--- src/rtl/alu_pkg.sv ---
// Shared definitions for the multi-cycle ALU: opcodes, FSM states, and the counter-width helper.
package alu_pkg;

   typedef logic [2:0] opcode_t;

   localparam opcode_t OP_PASSA = 3'b000;
   localparam opcode_t OP_SUB   = 3'b001;
   localparam opcode_t OP_ADD   = 3'b010;
   localparam opcode_t OP_AND   = 3'b011;
   localparam opcode_t OP_XOR   = 3'b100;
   localparam opcode_t OP_PASSB = 3'b101;
   localparam opcode_t OP_OR    = 3'b110;
   localparam opcode_t OP_MUL   = 3'b111;

   typedef enum logic [1:0] {
      S_IDLE = 2'd0,
      S_BUSY = 2'd1,
      S_DONE = 2'd2
   } state_e;

   // Bits needed to count 0..v-1; never less than one bit.
   function automatic int unsigned clog2(input int unsigned v);
      int unsigned r;
      r = 1;
      for (int unsigned i = 1; i < 32; i++) begin
         if ((64'(1) << i) < 64'(v)) r = i + 1;
      end
      return r;
   endfunction

endpackage

--- src/rtl/alu_mc_if.sv ---
// Request/response bus between a requester and the multi-cycle ALU.
interface alu_mc_if
   import alu_pkg::*;
#(
   parameter int unsigned WIDTH = 8
);

   logic             in_valid;
   logic             in_ready;
   opcode_t          opcode;
   logic [WIDTH-1:0] in_a;
   logic [WIDTH-1:0] in_b;
   logic             out_valid;
   logic             out_ready;
   logic [WIDTH-1:0] alu_out;
   logic             carry_out;
   logic             a_is_zero;
   logic             result_zero;

   modport slave (
      input  in_valid, opcode, in_a, in_b, out_ready,
      output in_ready, out_valid, alu_out, carry_out, a_is_zero, result_zero
   );

   modport master (
      output in_valid, opcode, in_a, in_b, out_ready,
      input  in_ready, out_valid, alu_out, carry_out, a_is_zero, result_zero
   );

endinterface

--- src/rtl/alu_comb.sv ---
// Single-cycle datapath for every opcode except MUL; carry holds the add carry or the sub borrow.
module alu_comb
   import alu_pkg::*;
#(
   parameter int unsigned WIDTH = 8
) (
   input  opcode_t          op_i,
   input  logic [WIDTH-1:0] a_i,
   input  logic [WIDTH-1:0] b_i,
   output logic [WIDTH-1:0] result_c_o,
   output logic             carry_c_o
);

   logic [WIDTH:0] sum_c;
   logic [WIDTH:0] diff_c;

   assign sum_c  = {1'b0, a_i} + {1'b0, b_i};
   // Borrow lands in the extra top bit exactly when a < b.
   assign diff_c = {1'b0, a_i} - {1'b0, b_i};

   always_comb begin
      result_c_o = '0;
      carry_c_o  = 1'b0;
      case (op_i)
         OP_PASSA: result_c_o = a_i;
         OP_SUB: begin
            result_c_o = diff_c[WIDTH-1:0];
            carry_c_o  = diff_c[WIDTH];
         end
         OP_ADD: begin
            result_c_o = sum_c[WIDTH-1:0];
            carry_c_o  = sum_c[WIDTH];
         end
         OP_AND:   result_c_o = a_i & b_i;
         OP_XOR:   result_c_o = a_i ^ b_i;
         OP_PASSB: result_c_o = b_i;
         OP_OR:    result_c_o = a_i | b_i;
         default: begin
            result_c_o = '0;
            carry_c_o  = 1'b0;
         end
      endcase
   end

endmodule

--- src/rtl/alu_mc.sv ---
// Multi-cycle ALU: single-cycle ops complete in one cycle, MUL runs a WIDTH-step shift-add loop.
module alu_mc
   import alu_pkg::*;
#(
   parameter int unsigned WIDTH = 8
) (
   input  logic     clk,
   input  logic     rst,
   alu_mc_if.slave  bus
);

   localparam int unsigned CNT_W = clog2(WIDTH);
   localparam int unsigned PW    = 2 * WIDTH;

   state_e           state_q;
   logic [CNT_W-1:0] cnt_q;
   logic [PW-1:0]    acc_q;
   logic [PW-1:0]    mcand_q;
   logic [WIDTH-1:0] mplier_q;

   logic             out_valid_q;
   logic [WIDTH-1:0] alu_out_q;
   logic             carry_q;
   logic             a_zero_q;
   logic             res_zero_q;

   logic             in_ready_c;
   logic             accept_c;
   logic [PW-1:0]    acc_d;
   logic [WIDTH-1:0] comb_res_c;
   logic             comb_carry_c;

   alu_comb #(.WIDTH(WIDTH)) u_comb (
      .op_i       (bus.opcode),
      .a_i        (bus.in_a),
      .b_i        (bus.in_b),
      .result_c_o (comb_res_c),
      .carry_c_o  (comb_carry_c)
   );

   // Ready in IDLE, or in DONE when the held result is being drained this cycle.
   assign in_ready_c = !rst && ((state_q == S_IDLE) ||
                                ((state_q == S_DONE) && bus.out_ready));
   assign accept_c   = bus.in_valid && in_ready_c;

   assign acc_d = acc_q + (mplier_q[0] ? mcand_q : '0);

   always_ff @(posedge clk) begin
      if (rst) begin
         state_q     <= S_IDLE;
         cnt_q       <= '0;
         acc_q       <= '0;
         mcand_q     <= '0;
         mplier_q    <= '0;
         out_valid_q <= 1'b0;
         alu_out_q   <= '0;
         carry_q     <= 1'b0;
         a_zero_q    <= 1'b0;
         res_zero_q  <= 1'b0;
      end else begin
         case (state_q)
            S_BUSY: begin
               acc_q    <= acc_d;
               mcand_q  <= mcand_q << 1;
               mplier_q <= mplier_q >> 1;
               cnt_q    <= cnt_q + CNT_W'(1);
               if (cnt_q == CNT_W'(WIDTH - 1)) begin
                  state_q     <= S_DONE;
                  cnt_q       <= '0;
                  out_valid_q <= 1'b1;
                  alu_out_q   <= acc_d[WIDTH-1:0];
                  carry_q     <= |acc_d[PW-1:WIDTH];
                  res_zero_q  <= (acc_d[WIDTH-1:0] == '0);
               end
            end
            default: begin
               if (accept_c) begin
                  a_zero_q <= (bus.in_a == '0);
                  if (bus.opcode == OP_MUL) begin
                     state_q     <= S_BUSY;
                     out_valid_q <= 1'b0;
                     cnt_q       <= '0;
                     acc_q       <= '0;
                     mcand_q     <= PW'(bus.in_a);
                     mplier_q    <= bus.in_b;
                  end else begin
                     state_q     <= S_DONE;
                     out_valid_q <= 1'b1;
                     alu_out_q   <= comb_res_c;
                     carry_q     <= comb_carry_c;
                     res_zero_q  <= (comb_res_c == '0);
                  end
               end else if ((state_q == S_IDLE) || bus.out_ready) begin
                  // Result drained with nothing new arriving (or already idle).
                  state_q     <= S_IDLE;
                  out_valid_q <= 1'b0;
               end
            end
         endcase
      end
   end

   assign bus.in_ready    = in_ready_c;
   assign bus.out_valid   = out_valid_q;
   assign bus.alu_out     = alu_out_q;
   assign bus.carry_out   = carry_q;
   assign bus.a_is_zero   = a_zero_q;
   assign bus.result_zero = res_zero_q;

endmodule

--- src/flat_wrapper.sv ---
// flat-port wrapper written by rule: the top's interface ports become plain ports
module alu_mc_flat import alu_pkg::*;
#(
   parameter int unsigned WIDTH = 8
)
  (clk, rst, bus_in_valid, bus_opcode, bus_in_a, bus_in_b, bus_out_ready, bus_in_ready, bus_out_valid, bus_alu_out, bus_carry_out, bus_a_is_zero, bus_result_zero);
  alu_mc_if #(.WIDTH(WIDTH)) bus_i ();
  input  logic clk;
  input  logic rst;
  input wire logic [$bits(bus_i.in_valid)-1:0] bus_in_valid;
  input wire logic [$bits(bus_i.opcode)-1:0] bus_opcode;
  input wire logic [$bits(bus_i.in_a)-1:0] bus_in_a;
  input wire logic [$bits(bus_i.in_b)-1:0] bus_in_b;
  input wire logic [$bits(bus_i.out_ready)-1:0] bus_out_ready;
  output wire logic [$bits(bus_i.in_ready)-1:0] bus_in_ready;
  output wire logic [$bits(bus_i.out_valid)-1:0] bus_out_valid;
  output wire logic [$bits(bus_i.alu_out)-1:0] bus_alu_out;
  output wire logic [$bits(bus_i.carry_out)-1:0] bus_carry_out;
  output wire logic [$bits(bus_i.a_is_zero)-1:0] bus_a_is_zero;
  output wire logic [$bits(bus_i.result_zero)-1:0] bus_result_zero;
  assign bus_i.in_valid = bus_in_valid;
  assign bus_i.opcode = bus_opcode;
  assign bus_i.in_a = bus_in_a;
  assign bus_i.in_b = bus_in_b;
  assign bus_i.out_ready = bus_out_ready;
  assign bus_in_ready = bus_i.in_ready;
  assign bus_out_valid = bus_i.out_valid;
  assign bus_alu_out = bus_i.alu_out;
  assign bus_carry_out = bus_i.carry_out;
  assign bus_a_is_zero = bus_i.a_is_zero;
  assign bus_result_zero = bus_i.result_zero;
  alu_mc #(.WIDTH(WIDTH)) u_core (.clk(clk), .rst(rst), .bus(bus_i));
endmodule
--- config.mk ---
export PLATFORM = asap7
export DESIGN_NAME = alu_mc_flat
export DESIGN_NICKNAME = d
export VERILOG_FILES = /design/src/rtl/alu_pkg.sv /design/src/rtl/alu_mc_if.sv /design/src/rtl/alu_comb.sv /design/src/rtl/alu_mc.sv /design/src/flat_wrapper.sv
export SDC_FILE = /design/constraint.sdc
export NUM_CORES = 1
export LEC_CHECK = 0
export BUFFER_PORTS_ARGS = -buffer_cell BUFx2_ASAP7_75t_R
export CORE_MARGIN = 1.2
export CORE_UTILIZATION = 29
export CORNER = BC
export CTS_BUF_LIST = BUFx16f_ASAP7_75t_R
export DETAILED_ROUTE_END_ITERATION = 12
export GPL_TIMING_DRIVEN = 0
export PLACE_DENSITY = 0.5
export SYNTH_ARGS = -nofsm -noshare
export SYNTH_HDL_FRONTEND = slang
export SYNTH_SLANG_ARGS = --single-unit
--- constraint.sdc ---
# times in ps, capacitances in fF
create_clock -name clk -period 710 [get_ports clk]
set_input_delay 106.5 -clock clk [delete_from_list [all_inputs] [get_ports clk]]
set_output_delay 106.5 -clock clk [all_outputs]
set_load 0.5 [all_outputs]
Word level (Yosys, flattened, before mapping)
Cells that the tools add are included.
{"block": "word_totals", "elab_cells": 91, "register_bits": 57, "out_inout_bits": 13, "input_bits": 23}
{"block": "classes", "add_sub_neg": 4, "n_eq_ne": 12, "reduce_logical": 21, "mux": 38, "bitwise_logic": 4}
{"operator": "2-to-1 mux 16 bit", "count": 7}
{"operator": "case mux 8 bit (7 select lines)", "count": 1}
{"operator": "2-to-1 mux 8 bit", "count": 4}
{"operator": "logical NOT 8 bit", "count": 3}
{"operator": "2-to-1 mux 7 bit", "count": 3}
{"operator": "adder 16 bit", "count": 1}
{"operator": "== test 3 bit, second input constant", "count": 5}
{"operator": "2-to-1 mux 1 bit", "count": 13}
{"operator": "2-to-1 mux 3 bit", "count": 4}
{"operator": "2-to-1 mux 2 bit", "count": 5}
{"operator": "adder 8 x 8 -> 9 bit", "count": 1}
{"operator": "subtractor 8 x 8 -> 9 bit", "count": 1}
{"operator": "bitwise AND 8 bit", "count": 1}
{"operator": "bitwise OR 8 bit", "count": 1}
{"operator": "AND reduction 2 bit", "count": 4}
{"operator": "OR reduction 8 bit", "count": 1}
{"operator": "XOR 8 bit", "count": 1}
{"operator": "== test 3 x 2 -> 1 bit, second input constant", "count": 2}
{"operator": "nonzero test 2 bit", "count": 2}
{"operator": "adder 3 x 1 -> 3 bit, second input constant", "count": 1}
{"operator": "== test 3 x 1 -> 1 bit, second input constant", "count": 1}
{"operator": "logical AND 1 bit", "count": 3}
{"operator": "logical NOT 3 bit", "count": 1}
{"operator": "AND reduction 3 bit", "count": 1}
{"operator": "other kinds (11)", "count": 12}

Logic depth before layout (Yosys ltp)
Gate-level depths: netlist of run 1.
{"block": "depth", "ltp_word": 7, "depth_mapped": 16, "depth_no_buf": 16}

Modules after synthesis
From an unflattened synthesis of run 1, not the netlist that was laid out.
{"block": "unflattened", "hier_cells": 680, "hier_area_um2": 80.175}
{"mod": "alu_mc", "n_inst": 1, "cells_per_inst": 507, "seq_area_each_um2": 16.330, "area_per_inst_um2": 62.300}
{"mod": "alu_comb", "n_inst": 1, "cells_per_inst": 173, "seq_area_each_um2": 0.000, "area_per_inst_um2": 17.875}

Least setup slack after synthesis of run 1
No wires, ideal clock.
{"block": "synth_path", "kind": "input -> register", "from": "input port bus_in_a[0]", "to": "register u_core.res_zero_q, in the netlist u_core.bus.result_zero", "setup_slack_ps": 264.8, "required_time_ps": 696.5, "cell_stages": 16, "arrival_time_ps": 431.7, "path_buffers": 0, "path_cell_list": "INVx1 AND2x2 FAx1 MAJx2 MAJx2 MAJx2 MAJx2 FAx1 XNOR2x2 AO221x1 OA211x2 AO21x1 AO221x1 OR5x1 AND3x1 AOI211x1"}
{"block": "synth_between", "elab_chain_cells": 6, "elab_cells_between_ends": 10, "cone_classes": "2 x add/sub; 4 x mux; 3 x bitwise; 1 x reduce/logical"}
{"item": "start, declared", "line": "flat_wrapper.sv:12", "source": "input wire logic [$bits(bus_i.in_a)-1:0] bus_in_a;"}
{"item": "adder 8 x 8 -> 9 bit, or another cell as far along", "line": "alu_comb.sv:17", "source": "assign sum_c = {1'b0, a_i} + {1'b0, b_i};"}
{"item": "case mux 8 bit (7 select lines) (*)", "line": "alu_comb.sv:24", "source": "case (op_i)"}
{"item": "logical NOT 8 bit (*)", "line": "alu_mc.sv:91", "source": "res_zero_q <= (comb_res_c == '0);"}
{"item": "2-to-1 mux 1 bit (*)", "line": "alu_mc.sv:79", "source": "if (bus.opcode == OP_MUL) begin"}
{"item": "2-to-1 mux 1 bit (*)", "line": "alu_mc.sv:77", "source": "if (accept_c) begin"}
{"item": "2-to-1 mux 1 bit (*)", "line": "alu_mc.sv:61", "source": "case (state_q)"}
{"item": "end signal, assigned", "line": "alu_mc.sv:73", "source": "res_zero_q <= (acc_d[WIDTH-1:0] == '0);"}
{"item": "end signal, assigned", "line": "alu_mc.sv:91"}
{"item": "end, declared", "line": "alu_mc.sv:25", "source": "logic res_zero_q;"}
Mark *: on every way between the ends. The rest lies on a longest branch, timed or not. The select of a mux whose other input is x is not followed.
A chain may end at the register's enable or synchronous reset.

Worst setup path after layout of run 1
Same ends and word-level chain as after synthesis.

==> metrics, run 1 <==
synth-to-layout area growth 9.70%; total power divided by cell area 3810 nW/um^2; element type at the critical path end flop; proportion of layout cells with a drive suffix above 1 0.437; reported net switching power 0.104 mW; TritonCTS clock tree built; vias in the first global route 5623; post-synthesis instance total 680; Slowest cell on crit path OR5x1_ASAP7_75t_R; sequential cell area in the final layout 16.3 sq um; relative contribution of sequential cells to total power 0.377; post_cts resized 0; Max rail drop VDD 0.00162 V; number of max-capacitance violations reported 0; largest cells by area after synthesis DFFHQNx1_ASAP7_75t_R (20%), XNOR2x2_ASAP7_75t_R (8.2%), OA21x2_ASAP7_75t_R (5.7%), NOR2x1_ASAP7_75t_R (5.0%), OR3x1_ASAP7_75t_R (5.0%); Data arrival, critical path 475 ps; clock sinks 56; maximum number of pins on one net before global-route repair 21; Netlist Area Pre-Place 80.6 sq um; area enclosed by the die boundary 364 sq um; placer's final routability congestion estimate 0.578; post-place instance area 86.2 sq um; Most used DFF post-synth DFFHQNx1_ASAP7_75t_R; Slowest Stage Delay on Critical Path 34 ps; die width 19.1 um; via total after detailed routing 6323; number of endpoints failing setup at the final stage 0; most used standard cell by instance count after synthesis INVx1_ASAP7_75t_R; number of nets at the end of the flow 745; count of buffering cells on the critical path with inverters included 2; Tightest Pin Transition 62.1 ps; detailed-routing iteration count for the pre-antenna-repair pass 3; multi-input logic area 56.5 sq um; Slew headroom 0.806; path type of the worst setup path primary input to flop; shortest period the worst path allows 454 ps; critical-path maximum fanout 5; post-synth net total 709; overall global routing resource usage 0.0683; Yosys top cell area share 0.203; H-Tree Depth 2; number of hold violations in the final report 0; site row count 61; global-route congestion overflow total 0; first-pass GRT wire length 3140 um; placeable core region 273 sq um; most frequent cells after synthesis INVx1_ASAP7_75t_R (61), DFFHQNx1_ASAP7_75t_R (56), BUFx2_ASAP7_75t_R (47), NOR2x1_ASAP7_75t_R (46), OR3x1_ASAP7_75t_R (46); final max-slew violation count 0; part of the Yosys area used for sequential elements 0.203; count of fill cells added during filler insertion 1326; post-CTS setup-driven buffer insertion count 0; Fmax achieved 2.20 GHz; routed via count divided by cell count 7.54; proportion of total power due to net switching 0.308; fraction of power consumed by combinational cells 0.256; per-cell routed wire length 2.48 um; RSZ-0062 raised after global routing false; number of top-level design ports 36; result of the run complete, no violations; clock insertion delay at the later pin of the skew report 34 ps; warnings from Yosys 1; Max Root-Sink Buffers 2; number of synthesized register bits 56; antenna fix cells 0; clock network power share 0.367; cell type with the largest total area after synthesis DFFHQNx1_ASAP7_75t_R; kind of start point of the critical path primary input; number of antenna-violating nets in the routed design 0; period utilization 0.639; path category of the worst min-delay check flop to flop; sequence of cells on the critical path BUFx2 -> INVx1 -> AND2x2 -> FAx1 -> MAJx2 -> MAJx2 -> MAJx2 -> MAJx2 -> FAx1 -> XNOR2x2 -> AO221x1 -> OA211x2 -> AO21x1 -> AO221x1 -> OR5x1 -> AND3x1 -> AOI211x1; final routed wirelength across all metal layers 2080 um; fraction of synthesis flops using an asynchronous set or reset pin 0; HPWL Detailed 1630 um; starting DRC count in detailed routing 167; number of distinct library cell variants in the gate-level netlist after synthesis 46; vertical die dimension 19.1 um; detailed-route DRC error count 0; clk root buf BUFx16f_ASAP7_75t_R; clock-pin slew reported for the worst setup and hold paths after clock tree synthesis 11 ps; Pleak 60.3 nW; number of CTS-inserted buffers 5; Max Clock Skew 2.79 ps; P_int 0.233 mW; CP delay by family, top adder cells; initial cell density of the core 0.295; most prevalent standard cell on the critical path MAJx2_ASAP7_75t_R; Post-Layout Inst Area 88.4 sq um; required time of the critical path 732 ps; post-route setup TNS 0 ps; number of hold buffers added after CTS 0; average footprint of a synthesized cell 0.118 sq um; I/O Buffers 29
[routing by layer]
layer	global-route usage	part of all wire	up-vias	routed length, um
M7	0	0	-	0
M6	0	0	0	0
M5	0.00948	0.012	2	24
M4	0.00943	0.051	26	105
M3	0.139	0.49	274	1010
M2	0.172	0.45	3577	937
M1	-	-	2444	-
[cells in the final DEF (no fill, tap or decap), drive strengths merged, types with 2 or more instances in the layout]
cell    Yosys  final
BUF        61     95
INV        65     67
DFFHQN     56     56
OR3        47     47
NOR2       46     46
OA21       45     45
AO21       43     43
XNOR2      43     43
NAND2      28     28
AND2       26     26
OR2        26     26
MAJ        24     24
OA211      19     19
AND3       18     18
AOI21      16     16
OR4        14     14
AOI211     11     11
AO32        9      9
OR5         8      8
OA22        7      7
AO221       7      7
OAI21       7      7
AND4        6      6
FA          6      6
XOR2        5      5
OAI22       5      5
AO211       4      4
AOI221      3      3
OA31        3      3
OA221       3      3
AOI22       3      3
AND5        3      3
NOR3        3      3
OA33        3      3
AO33        2      2
AO22        2      2
NAND3       2      2
[sequential cells by signal, summed over array words and instances, names as in the netlist]
| name | flops |
|---|---|
| u_core.bus.alu_out | 8 |
| u_core.cnt_q | 3 |
| u_core.acc_q | 16 |
| u_core.mplier_q | 8 |
| u_core.bus.a_is_zero | 1 |
| u_core.bus.carry_out | 1 |
| u_core.bus.result_zero | 1 |
| u_core.mcand_q | 16 |
| u_core.state_q | 2 |
[cells by family after synthesis]
kind of cell               count (synthesis)  share of synthesized area
and+or+nand+nor                          227                      0.259
AOI/OAI and AO/OA                        193                      0.292
buffers and inverters                    126                     0.0957
adders and majority gates                 30                     0.0543
xor gates and xnor gates                  48                     0.0959
DFF                                       56                      0.203
[layout make-up]
cell class / instances / area share
inverters: 65 / 0.0330
clock inverters: 3 / 0.00610
well taps: 122 / 0.0403
clock buffers: 5 / 0.0181
multi-input cells: 498 / 0.640
flip-flops and latches: 56 / 0.185
plain buffers: 61 / 0.0543
repair buffers: 29 / 0.0239
[metrics by stage]
step                      hold WS, ps   util  setup slack [ps]  instances  total power [mW]
final                            40.1  0.324               256        839             0.337
after global routing             41.9  0.324               247        839             0.345
after CTS                        40.3  0.324               257        839             0.339
after detailed placement         39.6  0.316               223        831             0.217
after global placement           39.8  0.316               222        831             0.217
after floorplan                  38.2      -               265        680             0.200
[worst paths after layout]
check                                   endpoint  cells after the start  slack [ps]                       startpoint
max          u_core.bus.result_zero$_SDFFE_PP0P_                     17         256                      bus_in_a[0]
min              u_core.mplier_q[0]$_SDFFE_PP0P_                      1          40  u_core.mplier_q[1]$_SDFFE_PP0P_
max reg2reg    u_core.bus.carry_out$_SDFFE_PP0P_                     15         312  u_core.mplier_q[0]$_SDFFE_PP0P_
min reg2reg      u_core.mplier_q[0]$_SDFFE_PP0P_                      1          40  u_core.mplier_q[1]$_SDFFE_PP0P_
[power by group through the flow]
stage | Sequential [mW] | Clock (mW) | Combinational (mW)
floorplan | 0.130 | 0 | 0.0702
global placement | 0.131 | 0 | 0.0866
detailed placement | 0.131 | 0 | 0.0864
CTS | 0.127 | 0.125 | 0.0866
global route | 0.127 | 0.128 | 0.0901
finish | 0.127 | 0.124 | 0.0863
Power figures use the tool's default switching activity.
==> run 2, diff against run 1 <==
--- a/config.mk
+++ b/config.mk
@@ -12,7 +12,7 @@
 export CTS_BUF_LIST = BUFx16f_ASAP7_75t_R
 export DETAILED_ROUTE_END_ITERATION = 12
 export GPL_TIMING_DRIVEN = 0
-export PLACE_DENSITY = 0.5
+export PLACE_DENSITY = 0.52
 export SYNTH_ARGS = -nofsm -noshare
 export SYNTH_HDL_FRONTEND = slang
 export SYNTH_SLANG_ARGS = --single-unit
==> constraint.sdc (replaced) <==
# times in ps, capacitances in fF
create_clock -name clk -period 386 [get_ports clk]
set_input_delay 57.9 -clock clk [delete_from_list [all_inputs] [get_ports clk]]
set_output_delay 57.9 -clock clk [all_outputs]
set_load 0.5 [all_outputs]
==> run 2 against run 1 <==
First-iteration DRC count is 11% lower. Critical path depth stayed put. Via count fell by 1.2%. Die area unchanged. Non-clock buffer count grew 1. Final cell count is 0.12% higher. Sequential power is 83% higher. Combinational power grew 87%. Sequential cell count unchanged. Final area is 0.82% higher. Worst hold slack got worse by 1.3 ps. Critical path type unchanged. Largest power group is now the clock network.
==> metrics, run 2 (synthesis gave the netlist of run 1 again) <==
M4 wire length 123 um; TritonCTS clock tree built; result of the run complete, no violations; overall global routing resource usage 0.0678; required time of the critical path 406 ps; Layout Utilization 0.326; H-Tree Depth 2; Pleak 61.0 nW; Max rail drop VDD 0.00278 V; most common library cell in the layout ignoring fill and taps BUFx2_ASAP7_75t_R; total power divided by cell area 7170 nW/um^2; topmost layer with routed signal wires M5; total M3 wirelength after detailed routing 1030 um; vias in the first global route 5584; clk root buf BUFx16f_ASAP7_75t_R; kind of start point of the critical path primary input; launching instance or port of the critical path bus_in_a[0]; clock-pin slew reported for the worst setup and hold paths after clock tree synthesis 15 ps; proportion of layout cells with a drive suffix above 1 0.440; routed length on M2 872 um; antenna fix cells 0; number of top-level design ports 36; HPWL Detailed 1580 um; routed via count divided by cell count 7.43; first-pass GRT wire length 3110 um; Worst Min Path Start u_core.mplier_q[2]$_SDFFE_PP0P_; path depth of the worst reg2reg path 13; via total after detailed routing 6244; Slew headroom 0.805; post-route setup TNS 0 ps; die width 19.1 um; placer's final routability congestion estimate 0.552; Max Clock Skew 2.91 ps; path category of the worst min-delay check flop to flop; maximum number of pins on one net before global-route repair 29; placeable core region 273 sq um; area enclosed by the die boundary 364 sq um; per-cell routed wire length 2.44 um; number of max-capacitance violations reported 0; element type at the critical path end flop; period utilization 0.980; Tightest Pin Transition 62.4 ps; path type of the worst setup path primary input to flop; shortest period the worst path allows 378 ps; global-route congestion overflow total 0; synth-to-layout area growth 10.6%; I/O Buffers 29; Fmax achieved 2.64 GHz; Data arrival, critical path 399 ps; Post-Place Cells 831; site row count 61; clock insertion delay at the later pin of the skew report 35 ps; number of hold buffers added after CTS 0; filler-free cell count of the finished design 840; final max-slew violation count 0; largest registers ranked by flip-flop count u_core.acc_q x16, u_core.mcand_q x16; vertical die dimension 19.1 um; detailed-route DRC error count 0; worst reg2reg path startpoint u_core.mplier_q[0]$_SDFFE_PP0P_; number of endpoints failing setup at the final stage 0; starting DRC count in detailed routing 149; final routed wirelength across all metal layers 2050 um; highest-count cells in the layout ignoring fill and taps BUFx2_ASAP7_75t_R (72), INVx1_ASAP7_75t_R (59), DFFHQNx1_ASAP7_75t_R (56), OR3x1_ASAP7_75t_R (46), NOR2x1_ASAP7_75t_R (46); critical-path maximum fanout 5; number of hold violations in the final report 0; RSZ-0062 raised after global routing true; number of nets at the end of the flow 746; initial cell density of the core 0.295; Final Hold Slack 38.9 ps; number of antenna-violating nets in the routed design 0; Max Root-Sink Buffers 2; worst hold path cell count 1; number of CTS-inserted buffers 5; clock sinks 56; detailed-routing iteration count for the pre-antenna-repair pass 5
==> run 2: cell types whose count changed in the layout (fill, tap and decap cells not counted) <==
cell and delta:
CKINVDCx8_ASAP7_75t_R -1, BUFx3_ASAP7_75t_R +4, INVx6_ASAP7_75t_R -1, CKINVDCx6p67_ASAP7_75t_R +1, INVx1_ASAP7_75t_R -2, AND2x4_ASAP7_75t_R +1, INVx8_ASAP7_75t_R +1, INVx2_ASAP7_75t_R +1
AND2x2_ASAP7_75t_R -1, BUFx12f_ASAP7_75t_R +1, BUFx16f_ASAP7_75t_R +1, BUFx2_ASAP7_75t_R -4
==> run 2: power by group <==
group          leakage [nW]  switching (mW)  internal, mW  total [mW]
combinational          49.6          0.0854        0.0759       0.161
clock                  2.15          0.0977         0.147       0.245
sequential             9.21         0.00437         0.229       0.233
==> run 2: area by class of cell <==
type / count / area [sq um]
Fill cell: 1361 / 184
Multi-Input combinational cell: 498 / 56.6
Sequential cell: 56 / 16.3
Buffer: 59 / 4.64
Tap cell: 122 / 3.56
Inverter: 65 / 3.03
Timing Repair Buffer: 32 / 2.60
Clock buffer: 6 / 1.92
Clock inverter: 2 / 0.452
==> run 2: per-layer routing <==
| layer | track usage | vias to the layer above |
|---|---|---|
| M6 | 0 | 0 |
| M3 | 0.141 | 262 |
| M2 | 0.164 | 3513 |
| M7 | 0 | - |
| M1 | - | 2446 |
| M5 | 0.00981 | 0 |
| M4 | 0.0126 | 23 |
==> run 2: through the flow <==
stage	cell area [sq um]	setup WS (ps)	power (mW)
after floorplan	80.7	-0.211	0.369
after global placement	86.4	-50.1	0.400
after detailed placement	86.4	-49.4	0.400
after CTS	88.7	0.902	0.641
after global routing	89.1	-1.79	0.656
final	89.1	7.81	0.639
==> run 2: worst max-delay path, cell delays in order <==
cell                  delay [ps]
BUFx12f_ASAP7_75t_R           12
INVx8_ASAP7_75t_R              5
AND2x4_ASAP7_75t_R            14
FAx1_ASAP7_75t_R              20
MAJx2_ASAP7_75t_R             28
MAJx2_ASAP7_75t_R             24
MAJx2_ASAP7_75t_R             20
MAJx2_ASAP7_75t_R             21
FAx1_ASAP7_75t_R              24
XNOR2x2_ASAP7_75t_R           29
AO221x1_ASAP7_75t_R           21
OA211x2_ASAP7_75t_R           27
AO21x1_ASAP7_75t_R            16
AO221x1_ASAP7_75t_R           25
OR5x1_ASAP7_75t_R             27
AND3x1_ASAP7_75t_R            14
AOI211x1_ASAP7_75t_R          10
==> run 2: what timing repair did <==
| action | CTS | global route |
|---|---|---|
| gates resized for setup | 0 | 7 |
| setup endpoints to repair | 3 | 1 |
| setup buffers | 1 | 2 |
| pin swaps | 1 | 4 |
| hold endpoints to repair | 0 | 0 |
==> run 2: final timing paths <==
check / end / slack (ps)
worst max-delay path: u_core.bus.result_zero$_SDFFE_PP0P_ / 8
worst min-delay path: u_core.mplier_q[1]$_SDFFE_PP0P_ / 39
worst max register to register: u_core.bus.carry_out$_SDFFE_PP0P_ / 24
worst min register to register: u_core.mplier_q[1]$_SDFFE_PP0P_ / 39
==> run 3, diff against run 2 <==
--- a/config.mk
+++ b/config.mk
@@ -5,11 +5,13 @@
 export SDC_FILE = /design/constraint.sdc
 export NUM_CORES = 1
 export LEC_CHECK = 0
+export ABC_AREA = 1
 export BUFFER_PORTS_ARGS = -buffer_cell BUFx2_ASAP7_75t_R
 export CORE_MARGIN = 1.2
 export CORE_UTILIZATION = 29
 export CORNER = BC
 export CTS_BUF_LIST = BUFx16f_ASAP7_75t_R
+export CTS_CLUSTER_DIAMETER = 5
 export DETAILED_ROUTE_END_ITERATION = 12
 export GPL_TIMING_DRIVEN = 0
 export PLACE_DENSITY = 0.52
==> constraint.sdc (replaced) <==
# times in ps, capacitances in fF
create_clock -name clk -period 346 [get_ports clk]
set_input_delay 51.9 -clock clk [delete_from_list [all_inputs] [get_ports clk]]
set_output_delay 51.9 -clock clk [all_outputs]
set_load 0.5 [all_outputs]
==> run 3 against run 2 <==
Sequential share of layout area increased by 1.0 points. Final area decreased by 5.3%. Highest routed layer unchanged. Critical endpoint is now u_core.bus.carry_out$_SDFFE_PP0P_. Total power decreased by 2.2%. Non-clock buffer count decreased by 33.
==> metrics, run 3 <==
routed via count divided by cell count 6.59; most prevalent standard cell on the critical path OAI21x1_ASAP7_75t_R; Setup WS post-layout 43.9 ps; overall global routing resource usage 0.0611; detailed-routing iteration count for the pre-antenna-repair pass 3; HPWL Detailed 1430 um; proportion of layout cells with a drive suffix above 1 0.285; Max Root-Sink Buffers 2; Slowest Stage Delay on Critical Path 55 ps; number of nets at the end of the flow 761; number of top-level design ports 36; required time of the critical path 371 ps; post-place instance area 82.7 sq um; Data arrival, critical path 327 ps; post_cts resized 0; TritonCTS clock tree built; number of endpoints failing setup at the final stage 0; Slowest cell on crit path DFFHQNx1_ASAP7_75t_R; Yosys top cell area share 0.211; clock-pin slew reported for the worst setup and hold paths after clock tree synthesis 10 ps; Tightest Pin Transition 57.3 ps; result of the run complete, no violations; area enclosed by the die boundary 351 sq um; most frequent cells after synthesis INVx1_ASAP7_75t_R (117), NAND2x1_ASAP7_75t_R (87), NOR2x1_ASAP7_75t_R (68), DFFHQNx1_ASAP7_75t_R (56), AO21x1_ASAP7_75t_R (54); number of distinct library cell variants in the gate-level netlist after synthesis 36; Pleak 56.3 nW; RSZ-0062 raised after global routing false; synth-to-layout area growth 9.27%; global-route congestion overflow total 0; vertical die dimension 18.7 um; fraction of synthesis flops using an asynchronous set or reset pin 0; path category of the worst min-delay check primary input to flop; final routed wirelength across all metal layers 1760 um; placeable core region 259 sq um; most used standard cell by instance count after synthesis INVx1_ASAP7_75t_R; part of the Yosys area used for sequential elements 0.211; largest cells by area after synthesis DFFHQNx1_ASAP7_75t_R (21%), NAND2x1_ASAP7_75t_R (9.9%), XOR2x2_ASAP7_75t_R (7.9%), NOR2x1_ASAP7_75t_R (7.7%), INVx1_ASAP7_75t_R (6.6%); maximum number of pins on one net before global-route repair 16; site row count 59; Total Power 0.625 mW; starting DRC count in detailed routing 94; total power divided by cell area 7400 nW/um^2; Final Hold Slack 41.3 ps; final max-slew violation count 0; count of fill cells added during filler insertion 1337; number of antenna-violating nets in the routed design 0; clock insertion delay at the later pin of the skew report 34 ps; placement-stage worst setup slack 34.7 ps; placer's final routability congestion estimate 0.567; initial cell density of the core 0.298; cell type with the largest total area after synthesis DFFHQNx1_ASAP7_75t_R; number of synthesized register bits 56; critical-path maximum fanout 10; detailed-route DRC error count 0; post-synthesis instance total 697; post-synth net total 726; most common library cell in the layout ignoring fill and taps INVx1_ASAP7_75t_R; number of hold violations in the final report 0; number of max-capacitance violations reported 0; post-route setup TNS 0 ps; via total after detailed routing 5592; Slew headroom 0.821; die width 18.7 um; per-cell routed wire length 2.07 um; highest-count cells in the layout ignoring fill and taps INVx1_ASAP7_75t_R (117), NAND2x1_ASAP7_75t_R (87), NOR2x1_ASAP7_75t_R (68), DFFHQNx1_ASAP7_75t_R (56); first-pass GRT wire length 2690 um; Most used DFF post-synth DFFHQNx1_ASAP7_75t_R; H-Tree Depth 2; warnings from Yosys 1; Post-Layout Inst Area 84.4 sq um; post-CTS setup-driven buffer insertion count 0; sequence of cells on the critical path BUFx12f -> NOR2x1 -> NAND2x2 -> FAx1 -> NAND3x1 -> OAI21x1 -> AOI21x1 -> OAI21x1 -> XOR2x2 -> NOR2x1 -> NAND2x1 -> OAI21x1 -> AOI21x1; path type of the worst setup path flop to flop; number of CTS-inserted buffers 5; kind of start point of the critical path flop; Max rail drop VDD 0.00335 V; shortest period the worst path allows 302 ps; Max Clock Skew 2.78 ps; Fmax achieved 3.31 GHz; largest registers ranked by flip-flop count u_core.acc_q x16, u_core.mcand_q x16; clock sinks 56; Netlist Area Pre-Place 77.3 sq um; number of hold buffers added after CTS 0; I/O Buffers 28; antenna fix cells 0; clk root buf BUFx16f_ASAP7_75t_R; average footprint of a synthesized cell 0.111 sq um; period utilization 0.873; element type at the critical path end flop; vias in the first global route 5029
run 3: cell types whose count changed in the layout (fill, tap and decap cells not counted), sizes merged, moves of 20 or more:
cell,change
OR3,-47
OR2,-26
NAND2,+64
OA21,-20
INV,+53
AND2,+22
OAI21,+24
BUF,-34
NOR2,+32
XNOR2,-40
XOR2,+35
MAJ,-22
run 3: cell families (layout without fill, tap and decap cells):
group           count (synthesis)  after routing  share of synthesized area
simple gates                  249            249                      0.304
compound gates                193            193                      0.276
buf+inv                       148            182                      0.100
flops                          56             56                      0.211
xor+xnor                       43             43                     0.0896
fa+ha+maj                       8              8                     0.0192
run 3: cell type report:
class / count / area, sq um / area share
Buffer: 30 / 2.54 / 0.0301
Clock buffer: 5 / 1.60 / 0.0190
Clock inverter: 1 / 0.0729 / 0.000864
Inverter: 118 / 5.21 / 0.0617
Multi-Input combinational cell: 493 / 53.2 / 0.630
Sequential cell: 56 / 16.3 / 0.193
Tap cell: 118 / 3.44 / 0.0408
Timing Repair Buffer: 28 / 2.04 / 0.0242
run 3: power breakdown:
part           switching (mW)  internal, mW  leakage (nW)  total, mW
clock network          0.0961         0.133          1.68      0.230
registers             0.00414         0.253          9.21      0.258
logic                  0.0782        0.0596          45.4      0.138
total                   0.178         0.446          56.3      0.625
run 3: worst paths after layout:
kind,start,to,slack (ps),cells after the start
worst min-delay path,bus_in_b[7],u_core.mplier_q[7]$_SDFFE_PP0P_,41,2
worst min register to register,u_core.bus.alu_out[1]$_SDFFE_PP0P_,u_core.bus.alu_out[1]$_SDFFE_PP0P_,42,1
worst max-delay path,u_core.mplier_q[0]$_SDFFE_PP0P_,u_core.bus.carry_out$_SDFFE_PP0P_,44,13
worst max register to register,u_core.mplier_q[0]$_SDFFE_PP0P_,u_core.bus.carry_out$_SDFFE_PP0P_,44,13
run 3: metrics by stage:
stage / util / cells
CTS: 0.326 / 849
global route: 0.326 / 849
finish: 0.326 / 849
detailed placement: 0.320 / 843
floorplan: - / 697
global placement: 0.320 / 843
run 3: per-layer routing:
metal  up-vias  track usage  part of all wire  wire [um]
M1        2301            -                 -          -
M2        3066        0.160              0.47        835
M3         202        0.116              0.46        805
M4          23       0.0110             0.048         84
M5           0       0.0109             0.018         31
M6           0            0                 0          0
M7           -            0                 0          0
run 3: critical path, delay by kind of cell (launching register included):
family / cells / cell delay, ps
simple gates: 5 / 78
compound gates: 5 / 71
buf+inv: 1 / 24
xor+xnor: 1 / 28
fa+ha+maj: 1 / 29
flops: 1 / 55
